[src/rtl/wb_master_arbiter.sv]
// ============================================================================
// Module   : wb_master_arbiter
// Purpose  : Two-master, one-slave Wishbone arbiter. Round-robin grant held
//            for the owner's whole CYC. A watchdog ends hung transfers with ERR.
// Revision : 1.0 - initial release
// ============================================================================
`default_nettype none

module wb_master_arbiter #(
  parameter int ADDR_WIDTH = 24,
  parameter int DATA_WIDTH = 16,
  parameter int TIMEOUT    = 16
) (
  input  logic                  clk,
  input  logic                  rst,
  // master 0
  input  logic [ADDR_WIDTH-1:0] m0AdrI,
  input  logic [DATA_WIDTH-1:0] m0DatI,
  output logic [DATA_WIDTH-1:0] m0DatO,
  input  logic                  m0CycI,
  input  logic                  m0StbI,
  input  logic                  m0WeI,
  output logic                  m0AckO,
  output logic                  m0ErrO,
  // master 1
  input  logic [ADDR_WIDTH-1:0] m1AdrI,
  input  logic [DATA_WIDTH-1:0] m1DatI,
  output logic [DATA_WIDTH-1:0] m1DatO,
  input  logic                  m1CycI,
  input  logic                  m1StbI,
  input  logic                  m1WeI,
  output logic                  m1AckO,
  output logic                  m1ErrO,
  // slave
  output logic [ADDR_WIDTH-1:0] sAdrO,
  output logic [DATA_WIDTH-1:0] sDatO,
  input  logic [DATA_WIDTH-1:0] sDatI,
  output logic                  sCycO,
  output logic                  sStbO,
  output logic                  sWeO,
  input  logic                  sAckI,
  // one-hot owner, 00 = idle
  output logic [1:0]            gnt
);

  localparam int WD_W = $clog2(TIMEOUT + 1);

  localparam logic [1:0] IDLE = 2'd0;
  localparam logic [1:0] OWN0 = 2'd1;
  localparam logic [1:0] OWN1 = 2'd2;

  logic [1:0]      state_q, state_d;
  logic            lastOwner_q, lastOwner_d;
  logic [WD_W-1:0] wdCnt_q, wdCnt_d;
  logic            errPend_q, errPend_d;

  logic own0, own1;
  logic ownCyc, ownStb;

  assign own0   = (state_q == OWN0);
  assign own1   = (state_q == OWN1);
  assign ownCyc = (own0 & m0CycI) | (own1 & m1CycI);
  assign ownStb = (own0 & m0StbI) | (own1 & m1StbI);

  // Next-state: arbitration, release and the watchdog counter.
  always_comb begin
    state_d     = state_q;
    lastOwner_d = lastOwner_q;
    wdCnt_d     = '0;
    errPend_d   = 1'b0;
    case (state_q)
      IDLE: begin
        if (m0CycI && m1CycI) begin
          // lastOwner_q == 1 means master 1 went last, so master 0 is next
          state_d = lastOwner_q ? OWN0 : OWN1;
        end else if (m0CycI) begin
          state_d = OWN0;
        end else if (m1CycI) begin
          state_d = OWN1;
        end
      end
      OWN0, OWN1: begin
        if (!ownCyc) begin
          // Release always passes through IDLE; a pending ERR is dropped.
          state_d     = IDLE;
          lastOwner_d = own1;
        end else if (errPend_q || sAckI || !ownStb) begin
          wdCnt_d = '0;
        end else if (wdCnt_q == WD_W'(TIMEOUT - 1)) begin
          // This is the TIMEOUT-th STB cycle with no ACK: flag ERR next.
          errPend_d = 1'b1;
        end else begin
          wdCnt_d = wdCnt_q + 1'b1;
        end
      end
      default: state_d = IDLE;
    endcase
  end

  // State registers with synchronous reset.
  always_ff @(posedge clk) begin
    if (rst) begin
      state_q     <= IDLE;
      lastOwner_q <= 1'b1;
      wdCnt_q     <= '0;
      errPend_q   <= 1'b0;
    end else begin
      state_q     <= state_d;
      lastOwner_q <= lastOwner_d;
      wdCnt_q     <= wdCnt_d;
      errPend_q   <= errPend_d;
    end
  end

  // Slave mux and return path, purely combinational from the current owner.
  always_comb begin
    sAdrO  = '0;
    sDatO  = '0;
    sCycO  = 1'b0;
    sStbO  = 1'b0;
    sWeO   = 1'b0;
    m0DatO = '0;
    m0AckO = 1'b0;
    m0ErrO = 1'b0;
    m1DatO = '0;
    m1AckO = 1'b0;
    m1ErrO = 1'b0;
    gnt    = {own1, own0};
    if (own0) begin
      sAdrO  = m0AdrI;
      sDatO  = m0DatI;
      sCycO  = m0CycI;
      sStbO  = m0StbI & ~errPend_q;
      sWeO   = m0WeI;
      m0DatO = sDatI;
      m0AckO = sAckI & m0StbI;
      m0ErrO = errPend_q & m0CycI;
    end else if (own1) begin
      sAdrO  = m1AdrI;
      sDatO  = m1DatI;
      sCycO  = m1CycI;
      sStbO  = m1StbI & ~errPend_q;
      sWeO   = m1WeI;
      m1DatO = sDatI;
      m1AckO = sAckI & m1StbI;
      m1ErrO = errPend_q & m1CycI;
    end
  end

endmodule

`default_nettype wire
[config.mk]
export PLATFORM = asap7
export DESIGN_NAME = wb_master_arbiter
export DESIGN_NICKNAME = d
export VERILOG_FILES = /design/src/rtl/wb_master_arbiter.sv
export SDC_FILE = /design/constraint.sdc
export NUM_CORES = 1
export LEC_CHECK = 0
export BUFFER_PORTS_ARGS = -buffer_cell BUFx2_ASAP7_75t_R
export CORE_UTILIZATION = 32
export CORNER = TC
export DETAILED_ROUTE_END_ITERATION = 6
export PLACE_DENSITY_LB_ADDON = 0.12
export SLEW_MARGIN = 20
export SYNTH_ARGS = -nofsm -noshare
export SYNTH_HDL_FRONTEND = slang
export SYNTH_SLANG_ARGS = --single-unit
[constraint.sdc]
# times in ps, capacitances in fF
create_clock -name clk -period 280 [get_ports clk]
set_input_delay 56 -clock clk [delete_from_list [all_inputs] [get_ports clk]]
set_output_delay 56 -clock clk [all_outputs]
set_load 2 [all_outputs]
Word level (Yosys, flattened, before mapping)
Index checks and enable logic that the tools add are counted.
{"block": "word_totals", "ff_bits": 9, "elab_cells": 61, "input_bits": 105, "out_inout_bits": 81}
{"block": "classes", "muxes": 26, "n_addsub": 1, "bitwise_logic": 15, "n_reduce_logical": 10, "n_eq_ne": 5}
{"operator": "$mux W16", "n": 5}
{"operator": "$mux W24", "n": 2}
{"operator": "$mux W1", "n": 13}
{"operator": "$and A1 B1 Y1", "n": 10}
{"operator": "$mux W2", "n": 5}
{"operator": "$add A5 B1 Y5 const B", "n": 1}
{"operator": "$eq A5 B4 Y1 const B", "n": 1}
{"operator": "$reduce_or A5 Y1", "n": 1}
{"operator": "$ne A4 B4 Y1 const B", "n": 1}
{"operator": "$pmux W2 S2", "n": 1}
{"operator": "$reduce_and A2 Y1", "n": 2}
{"operator": "$reduce_or A4 Y1", "n": 1}
{"operator": "$not A1 Y1", "n": 3}
{"operator": "$eq A2 B1 Y1 const B", "n": 1}
{"operator": "$eq A2 B2 Y1 const B", "n": 1}
{"operator": "$logic_not A2 Y1", "n": 1}
{"operator": "$logic_or A1 B1 Y1", "n": 2}
{"operator": "$ne A2 B2 Y1 const B", "n": 1}
{"operator": "$or A1 B1 Y1", "n": 2}
{"operator": "$reduce_or A2 Y1", "n": 1}
{"operator": "$logic_and A1 B1 Y1", "n": 1}
{"operator": "$logic_not A1 Y1", "n": 1}

Depth between registers and ports, before layout
Gate-level depths: netlist (run 1).
{"block": "depth", "depth_word": 6, "mapped_depth": 5, "depth_no_buf": 4}

Worst setup path before layout (run 1)
OpenSTA, ideal clock, no wires.
{"block": "synth_path", "kind": "reg-to-output", "startpoint": "register state_q[1]", "endpoint": "output port sAdrO[14]", "slack_ps": 56.8, "required_time_ps": 224.0, "path_stages_with_launch": 5, "n_path_buf": 2, "arrival_time_ps": 167.2, "cell_sequence": "DFFHQNx1 BUFx6f AND2x4 BUFx2 AO22x1"}
{"block": "synth_between", "elab_cells_between_ends": 4}
{"element": "from (decl)", "line": "52", "rtl": "logic [1:0] state_q, state_d;"}
{"element": "from (signal assigned)", "line": "108", "rtl": "state_q <= state_d;"}
{"element": "$eq A2 B1 Y1", "line": "60", "rtl": "assign own0 = (state_q == OWN0);"}
{"element": "net own0", "line": "57", "rtl": "logic own0, own1;"}
{"element": "$mux W24", "line": "129", "rtl": "if (own0) begin"}
{"element": "to (decl)", "line": "35", "rtl": "output logic [ADDR_WIDTH-1:0] sAdrO,"}
The timed path passes the listed nets, and every way through them passes these cells.

Worst setup path after layout (run 1)
{"block": "layout_path", "startpoint": "register state_q[0]", "endpoint": "output port sDatO[10]"}
{"block": "layout_between", "elab_chain_len": 3, "elab_cells_between_ends": 4}
{"element": "$eq A2 B2 Y1", "line": "61", "rtl": "assign own1 = (state_q == OWN1);"}
{"element": "$mux W16", "line": "138", "rtl": "end else if (own1) begin"}
{"element": "$mux W16 *", "line": "129"}
{"element": "to (decl)", "line": "36", "rtl": "output logic [DATA_WIDTH-1:0] sDatO,"}
Every way passes the cells marked *; elsewhere a longest branch is shown, timed or not.

==> impl_metrics.py, run 1 <==
metrics = {
    "cells_and_area": {
        "fill_cells": 264,
        "multiInputGateArea_um2": 12.4,
        "final-seq-area_um2": 2.62,
        "drive_gt1_frac": 0.743,
        "area_growth_syn_to_layout_pct": 112,
        "diodes": 0,
        "nets": 433,
    },
    "run": {
        "maxCapViolCount": 0,
    },
    "logic_synthesis": {
        "synth_common_cells": "AO22x1 (41), AND3x1 (38), BUFx2 (14)",
        "synth.cell_area_um2": 16.1,
        "synth_area_per_cell_um2": 0.119,
        "syn_inst": 135,
        "ys_seq_elements": 9,
        "synth-xor-area-share": 0.0199,
        "yosys_warnings": 1,
        "synthSimpleGateAreaFrac": 0.314,
        "synth_comb_area_leader": "compound AO/OA/AOI/OAI gates",
        "synthArstFlopShare": 0,
        "synth-main-ff-cell": "DFFHQNx1",
        "synth_compound_area_frac": 0.395,
        "yosysMostFrequentCell": "AO22x1",
        "synth_seq_area_share": 0.163,
        "synth.top_cell.area_share": 0.334,
        "synth_area_leaders": "AO22x1 (33%), AND3x1 (21%), DFFHQNx1 (16%)",
        "synthAdderAreaFrac": 0,
        "synth_nets": 240,
        "yosys.area.top_type": "AO22x1",
        "synthDistinctLibCells": 23,
    },
    "floorplan": {
        "dieArea_um2": 82.8,
        "dieHeight_um": 9.10,
        "rows": 25,
        "core_area_um2": 47.4,
        "ios": 186,
        "start_util": 0.340,
        "dieWidth_um": 9.10,
    },
    "detailed_routing": {
        "drt_iter0_drc": 23,
        "vias": 2388,
        "via_per_inst": 6.33,
        "m2_length_um": 237,
        "drtPass1Iterations": 4,
        "wl_per_cell_um": 2.15,
        "drc": 0,
        "m4WireLength_um": 141,
        "highest-signal-layer": "M5",
        "wirelength_um": 812,
        "drtAntennaViolNets": 0,
        "dr_wl_m3_um": 333,
    },
    "clock_network": {
        "path_clk_slew_ps": 18,
        "cts_made_buffers": 3,
        "cts_tree": "done",
        "cts_buffer_depth": 2,
        "clock_latency_ps": 39,
        "cts_htree_levels": 1,
        "cts_hold_buf": 0,
        "clock-root-buffer": "BUFx2",
        "clock_sinks": 9,
    },
    "timing": {
        "hold_violations": 0,
        "worst_pin_slew_ps": 46.5,
        "finClkSkew_ps": 2.57,
        "tns_ps": -31.2,
        "max_slew_margin": 0.855,
        "fin_crit_ps": 284,
        "setup_viol": 32,
        "whs_ps": 29.4,
        "fin_crit_sh": 1.01,
        "final-max-slew-violation-count": 0,
        "fin_ws_ps": -3.98,
        "fmax_ghz": 3.52,
        "grt_setup_unrepaired": "true",
    },
    "hold_path": {
        "worstHoldPathType": "in2reg",
    },
    "status": {
        "outcome": "complete, but fails checks",
        "violations": "setup timing",
    },
    "pwr": {
        "powerDensity_nw_per_um2": 5360,
        "power.total_mw": 0.183,
        "p_leak_nw": 38.1,
        "irDropWorstVdd_uv": 1080,
    },
    "place": {
        "dp_slack_ps": 25.2,
        "dp_hpwl_um": 620,
        "io_buffers": 185,
        "gp_congestion": 0.556,
    },
    "critical_path": {
        "cp.arrival_ps": 228,
        "crit_required_ps": 224,
        "crit_path_max_fanout": 13,
        "worstSetupPathType": "reg2out",
        "critical_path.startpoint_type": "flip-flop",
        "worstSetupEndpointType": "output port",
    },
    "global_routing": {
        "track_usage": 0.106,
        "grt_pass1_vias": 2211,
        "grt_max_degree": 27,
        "overflow": 0,
        "grt_pass1_wl_mm": 1.09,
    },
}
## worst max-delay path: stages (launching register included)
cell      delay (ps)
DFFHQNx1          62
BUFx3             28
AND2x6            27
BUFx12f           21
AO22x1            27
BUFx3             21
## power by group
part / leakage [nW] / switching [mW] / internal [mW]
Sequential: 1.98 / 0.000925 / 0.0393
Clock: 0.273 / 0.0132 / 0.0144
Combinational: 35.9 / 0.0472 / 0.0684
Total: 38.1 / 0.0613 / 0.122
## timing repair
item                                    4_1_cts  5_1_grt
gates resized for setup                      38       46
endpoints found under the setup margin       28       61
endpoints found under the hold margin         0        0
gates cloned                                  2        2
setup buffers                                 8        3
pin swaps                                     1        2
## worst paths after layout
| path | startpoint | to | slack, ps | cells after the start |
|---|---|---|---|---|
| max | state_q[0] | sDatO[10] | -4 | 5 |
| min | rst | state_q[0] | 29 | 2 |
| max reg2reg | state_q[0] | errPend_q | 53 | 6 |
| min reg2reg | lastOwner_q | state_q[0] | 64 | 1 |
## sequential cells by signal (all words and copies together) (netlist names)
signal / cells
lastOwner_q: 1
wdCnt_q: 5
state_q: 2
errPend_q: 1
## final cells by class
type                            count  share of cell area
Timing Repair Buffer              204               0.504
Multi-Input combinational cell    106               0.362
Sequential cell                     9              0.0766
Tap cell                           50              0.0426
Clock buffer                        4             0.00851
Inverter                            4             0.00596
## routing by layer
metal / vias up / GRT usage
M5: 0 / 0.0693
M1: 913 / -
M7: - / 0
M3: 249 / 0.195
M4: 102 / 0.0503
M6: 0 / 0
M2: 1124 / 0.206
## stage by stage
step	cell area, um^2	instances	util
2_1_floorplan	16.1	135	-
6_report	34.2	377	0.723
3_5_place_dp	30.2	358	0.637
3_3_place_gp	30.2	358	0.637
5_1_grt	34.2	377	0.723
4_1_cts	32.3	372	0.682
## layout by cell type (no fill, tap or decap), drive strengths merged
master / count
AND2: 6
AND3: 38
AND4: 4
AND5: 1
AO22: 42
AO32: 1
AOI211: 1
BUF: 208
DFFHQN: 9
INV: 4
NAND2: 1
NOR2: 4
OA21: 2
OA211: 1
OAI21: 2
OR3: 1
XOR2: 2
## cell families after synthesis
logic type                after synthesis
and+or+nand+nor                        53
AOI/OAI and AO/OA                      49
buffers and inverters                  22
xor gates and xnor gates                2
DFF                                     9
(Power assumes the default switching activity.)
==> run 2, diff against run 1 <==
--- a/config.mk
+++ b/config.mk
@@ -10,6 +10,7 @@
 export CORNER = TC
 export DETAILED_ROUTE_END_ITERATION = 6
 export PLACE_DENSITY_LB_ADDON = 0.12
+export SKIP_LAST_GASP = 1
 export SLEW_MARGIN = 20
 export SYNTH_ARGS = -nofsm -noshare
 export SYNTH_HDL_FRONTEND = slang
==> run 2 against run 1 <==
Net effect: the run still ends with setup timing unresolved; final area is 1.2% higher; core utilization up 0.89 points; global-route usage shrank 0.13 points; via count rose by 0.38%; fmax is 0.43% lower; flip-flop and latch count did not move; worst hold slack gained 0.32 ps; register-to-register slack hardly changed; wire length increased by 3.0%; first-iteration DRC count grew 17%; critical endpoint is now sAdrO[1].
==> impl_metrics.py, run 2 (same netlist as run 1, synthesis figures left out) <==
metrics = {
    "status": {
        "outcome": "complete, but fails checks",
        "violations": "setup timing",
    },
    "global_routing": {
        "overflow": 0,
        "grt_pass1_vias": 2191,
        "grt_max_degree": 27,
        "track_usage": 0.105,
        "grt_pass1_wl_mm": 1.07,
    },
    "hold_path": {
        "hold_start": "rst",
        "worstHoldPathType": "in2reg",
        "holdPathStages": 2,
    },
    "cells_and_area": {
        "fin_area_um2": 34.7,
        "most-common-layout-cells": "BUFx2 (153), AND3x1 (38), BUFx3 (32)",
        "fin_util": 0.732,
        "nets": 435,
        "largest_registers": "wdCnt_q: 5 flops, state_q: 2 flops",
        "final_common_cell": "BUFx2",
        "fill_cells": 258,
        "drive_gt1_frac": 0.757,
        "area_growth_syn_to_layout_pct": 115,
        "layoutNonFillerInstCount": 379,
        "largest_reg_flops": 5,
        "regMostFlops": "wdCnt_q",
        "diodes": 0,
    },
    "detailed_routing": {
        "via_per_inst": 6.32,
        "drtPass1Iterations": 4,
        "wl_per_cell_um": 2.21,
        "drc": 0,
        "vias": 2397,
        "wirelength_um": 836,
        "m4WireLength_um": 147,
        "m2_length_um": 243,
        "drt_iter0_drc": 27,
        "drtAntennaViolNets": 0,
        "dr_wl_m3_um": 346,
    },
    "run": {
        "maxCapViolCount": 0,
    },
    "critical_path": {
        "worstSetupEndpointType": "output port",
        "crit-reg2reg-launch": "state_q[0]",
        "reg2reg_depth": 6,
        "critical_path.startpoint_type": "flip-flop",
        "crit_required_ps": 224,
        "r2r_slack_ps": 53,
        "crit_start": "state_q[0]",
        "crit_path_max_fanout": 7,
        "worstSetupPathType": "reg2out",
        "endpoint": "sAdrO[1]",
        "r2r_end": "errPend_q",
        "cp.arrival_ps": 229,
    },
    "clock_network": {
        "path_clk_slew_ps": 18,
        "clock_sinks": 9,
        "clock_latency_ps": 39,
        "clock-root-buffer": "BUFx2",
        "cts_tree": "done",
        "cts_htree_levels": 1,
        "cts_made_buffers": 3,
        "cts_hold_buf": 0,
        "cts_buffer_depth": 2,
    },
    "timing": {
        "setup_viol": 34,
        "whs_ps": 29.7,
        "fmax_ghz": 3.51,
        "tns_ps": -80.9,
        "fin_crit_ps": 285,
        "max_slew_margin": 0.854,
        "hold_violations": 0,
        "fin_crit_sh": 1.02,
        "grt_setup_unrepaired": "true",
        "finClkSkew_ps": 2.40,
        "worst_pin_slew_ps": 46.7,
        "final-max-slew-violation-count": 0,
        "fin_ws_ps": -5.20,
    },
    "pwr": {
        "intPower_mw": 0.124,
        "power_switching_mw": 0.0620,
        "irDropWorstVdd_uv": 1070,
        "clkPwrFrac": 0.148,
        "comb_power_share": 0.635,
        "p_leak_nw": 39.1,
        "power.total_mw": 0.186,
        "power.share.switching": 0.334,
        "p_seq_frac": 0.217,
        "powerDensity_nw_per_um2": 5350,
    },
    "place": {
        "io_buffers": 185,
        "dpl_cell_area_um2": 30.2,
        "dp_slack_ps": 25.2,
        "dp.cells": 358,
        "gp_congestion": 0.556,
        "dp_hpwl_um": 620,
    },
    "floorplan": {
        "ios": 186,
        "dieHeight_um": 9.10,
        "core_area_um2": 47.4,
        "dieArea_um2": 82.8,
        "dieWidth_um": 9.10,
        "rows": 25,
        "start_util": 0.340,
    },
}
[run 2: cell types whose count changed in the layout (fill, tap and decap cells not counted), sizes merged]
| cell | before | now |
|---|---|---|
| BUF | 208 | 210 |
[run 2: critical path: stages, from the launching register on]
cell      delay (ps)
DFFHQNx1          62
BUFx3             28
AND2x6            28
BUFx6f            23
AO22x1            27
BUFx3             21
[run 2: how the worst min path moves through the flow]
stage / to / slack (ps)
2_1_floorplan: state_q[0] / 52
3_3_place_gp: state_q[0] / 64
3_5_place_dp: state_q[0] / 65
4_1_cts: state_q[0] / 29
5_1_grt: state_q[0] / 28
6_report: state_q[0] / 30
[run 2: power by group through the flow]
stage | logic, mW | clock network [mW] | registers, mW
floorplan | 0.0452 | 0 | 0.0415
CTS | 0.0986 | 0.0279 | 0.0404
global route | 0.122 | 0.0295 | 0.0403
detailed placement | 0.0914 | 0 | 0.0419
global placement | 0.0912 | 0 | 0.0419
finish | 0.118 | 0.0275 | 0.0403
[run 2: cell type report]
type	instances	area, um^2	area share
clock buffers	4	0.292	0.00841
inverters	4	0.204	0.00589
multi-input cells	106	12.5	0.360
flip-flops and latches	9	2.62	0.0757
well taps	50	1.46	0.0421
repair buffers	206	17.6	0.508
[run 2: repair_timing]
action,in CTS,in global routing
pin swaps,1,4
gates resized for setup,5,82
gates cloned,2,4
setup buffers,8,3
setup endpoints to repair,28,61
[run 2: metal layers]
metal / vias up / GRT usage / share of wire
M1: 917 / - / -
M2: 1117 / 0.201 / 0.29
M3: 259 / 0.192 / 0.41
M4: 104 / 0.0544 / 0.18
M5: 0 / 0.0682 / 0.12
M6: 0 / 0 / 0
M7: - / 0 / 0
==> run 3, diff against run 2 <==
--- a/config.mk
+++ b/config.mk
@@ -10,6 +10,8 @@
 export CORNER = TC
 export DETAILED_ROUTE_END_ITERATION = 6
 export PLACE_DENSITY_LB_ADDON = 0.12
+export REMOVE_ABC_BUFFERS = 1
+export SETUP_SLACK_MARGIN = 2.0
 export SKIP_LAST_GASP = 1
 export SLEW_MARGIN = 20
 export SYNTH_ARGS = -nofsm -noshare
==> run 3 against run 2 <==
Net effect: flip-flop and latch count unchanged; non-clock buffer count unchanged; largest power group unchanged; fmax up 1.5%; global-route usage about the same; clock skew down 0.081 ps; count of clock-buffer cells in the layout stayed put; critical path depth is 1 lower; the flow still finishes with violations (setup timing); register-to-register slack lost 19 ps; total power down 3.2%; die area did not move; sequential power about the same.
==> impl_metrics.py, run 3 (same netlist as run 1, synthesis figures left out) <==
metrics = {
    "detailed_routing": {
        "drt_iter0_drc": 40,
        "wirelength_um": 846,
        "vias": 2476,
        "via_per_inst": 6.46,
        "wl_per_cell_um": 2.21,
        "drc": 0,
        "drtPass1Iterations": 3,
        "drtAntennaViolNets": 0,
    },
    "cells_and_area": {
        "nets": 439,
        "most-common-layout-cells": "BUFx2 (175), AND3x1 (38), AO22x1 (31)",
        "largest_reg_flops": 5,
        "area_growth_syn_to_layout_pct": 111,
        "fin_util": 0.717,
        "drive_gt1_frac": 0.727,
        "regMostFlops": "wdCnt_q",
        "largest_registers": "wdCnt_q: 5 flops, state_q: 2 flops",
        "layoutNonFillerInstCount": 383,
        "fin_area_um2": 34.0,
        "diodes": 0,
        "fill_cells": 258,
        "final_common_cell": "BUFx2",
    },
    "clock_network": {
        "cts_tree": "done",
        "cts_htree_levels": 1,
        "cts_made_buffers": 3,
        "clock_sinks": 9,
        "cts_hold_buf": 0,
        "path_clk_slew_ps": 17,
        "cts_buffer_depth": 2,
        "clock_latency_ps": 38,
        "clock-root-buffer": "BUFx2",
    },
    "timing": {
        "fmax_ghz": 3.56,
        "finClkSkew_ps": 2.32,
        "setup_viol": 1,
        "max_slew_margin": 0.840,
        "fin_ws_ps": -1.03,
        "grt_setup_unrepaired": "true",
        "tns_ps": -1.03,
        "fin_crit_sh": 1.00,
        "fin_crit_ps": 281,
        "hold_violations": 0,
        "worst_pin_slew_ps": 51.2,
        "final-max-slew-violation-count": 0,
    },
    "critical_path": {
        "cpMaxStageDelayCell": "DFFHQNx1",
        "crit_start": "state_q[1]",
        "cp.arrival_ps": 225,
        "cpPeakStageDelay_ps": 71,
        "critical_path.startpoint_type": "flip-flop",
        "crit-reg2reg-launch": "state_q[1]",
        "cp_cell_sequence": "INVx3 -> AND2x6 -> AO32x1 -> BUFx3",
        "crit_path_max_fanout": 8,
        "crit_required_ps": 224,
        "path_buf_inv": 2,
        "worstSetupPathType": "reg2out",
        "reg2reg_depth": 6,
        "cp_num_cells": 4,
        "critPathTopFamily": "flip-flops",
        "worstSetupEndpointType": "output port",
        "r2r_slack_ps": 34,
    },
    "global_routing": {
        "overflow": 0,
        "grt_pass1_wl_mm": 1.08,
        "track_usage": 0.105,
        "grt_max_degree": 24,
        "grt_pass1_vias": 2139,
    },
    "place": {
        "dp.cells": 359,
        "dpl_cell_area_um2": 30.3,
        "dp_hpwl_um": 623,
        "io_buffers": 185,
        "gp_congestion": 0.594,
    },
    "floorplan": {
        "ios": 186,
        "core_area_um2": 47.4,
        "rows": 25,
        "dieArea_um2": 82.8,
        "dieHeight_um": 9.10,
        "dieWidth_um": 9.10,
        "start_util": 0.340,
    },
    "pwr": {
        "powerDensity_nw_per_um2": 5290,
        "p_leak_nw": 36.0,
        "irDropWorstVdd_uv": 1310,
    },
    "run": {
        "maxCapViolCount": 0,
    },
    "hold_path": {
        "hold_start": "rst",
        "holdPathStages": 2,
        "worstHoldPathType": "in2reg",
    },
    "status": {
        "violations": "setup timing",
        "outcome": "complete, but fails checks",
    },
}
run 3: stage by stage:
| step | worst slack, ps | total power [mW] | hold slack (ps) |
|---|---|---|---|
| 6_report | -1.03 | 0.180 | 31.3 |
| 5_1_grt | -9.37 | 0.185 | 30.5 |
| 4_1_cts | 0.920 | 0.167 | 31.0 |
| 3_5_place_dp | 20.2 | 0.134 | 65.4 |
| 3_3_place_gp | 22.6 | 0.133 | 64.5 |
| 2_1_floorplan | -43.2 | 0.0806 | 51.7 |
run 3: repair_timing:
action,4_1_cts,5_1_grt
pin swaps,3,13
setup buffers,8,1
gates cloned,3,8
resized for setup,5,43
setup endpoints to repair,45,46
run 3: layout make-up:
type | count | area [um^2] | share of cell area
Multi-Input combinational cell | 110 | 12.9 | 0.379
Sequential cell | 9 | 2.62 | 0.0773
Inverter | 4 | 0.219 | 0.00644
Timing Repair Buffer | 206 | 16.5 | 0.486
Tap cell | 50 | 1.46 | 0.0429
Clock buffer | 4 | 0.292 | 0.00858
run 3: power breakdown:
part           total, mW  switching (mW)  leakage [nW]  internal, mW
Clock             0.0272          0.0127         0.273        0.0144
Combinational      0.112          0.0472          33.8        0.0646
Sequential        0.0406         0.00123          1.98        0.0394
run 3: path summary, 6_finish.rpt:
check,to
min reg2reg,errPend_q
min,state_q[0]
max reg2reg,errPend_q
max,sStbO
run 3: worst reg2reg max path, delay by kind of cell, from the launching register on:
family / cells / stage delay [ps]
buf+inv: 3 / 71
simple gates: 2 / 67
compound gates: 1 / 29
flops: 1 / 69
run 3: routing by layer:
metal / track usage / wire length, um
M2: 0.201 / 244
M3: 0.193 / 353
M4: 0.0590 / 159
M5: 0.0628 / 89
M6: 0 / 0
M7: 0 / 0
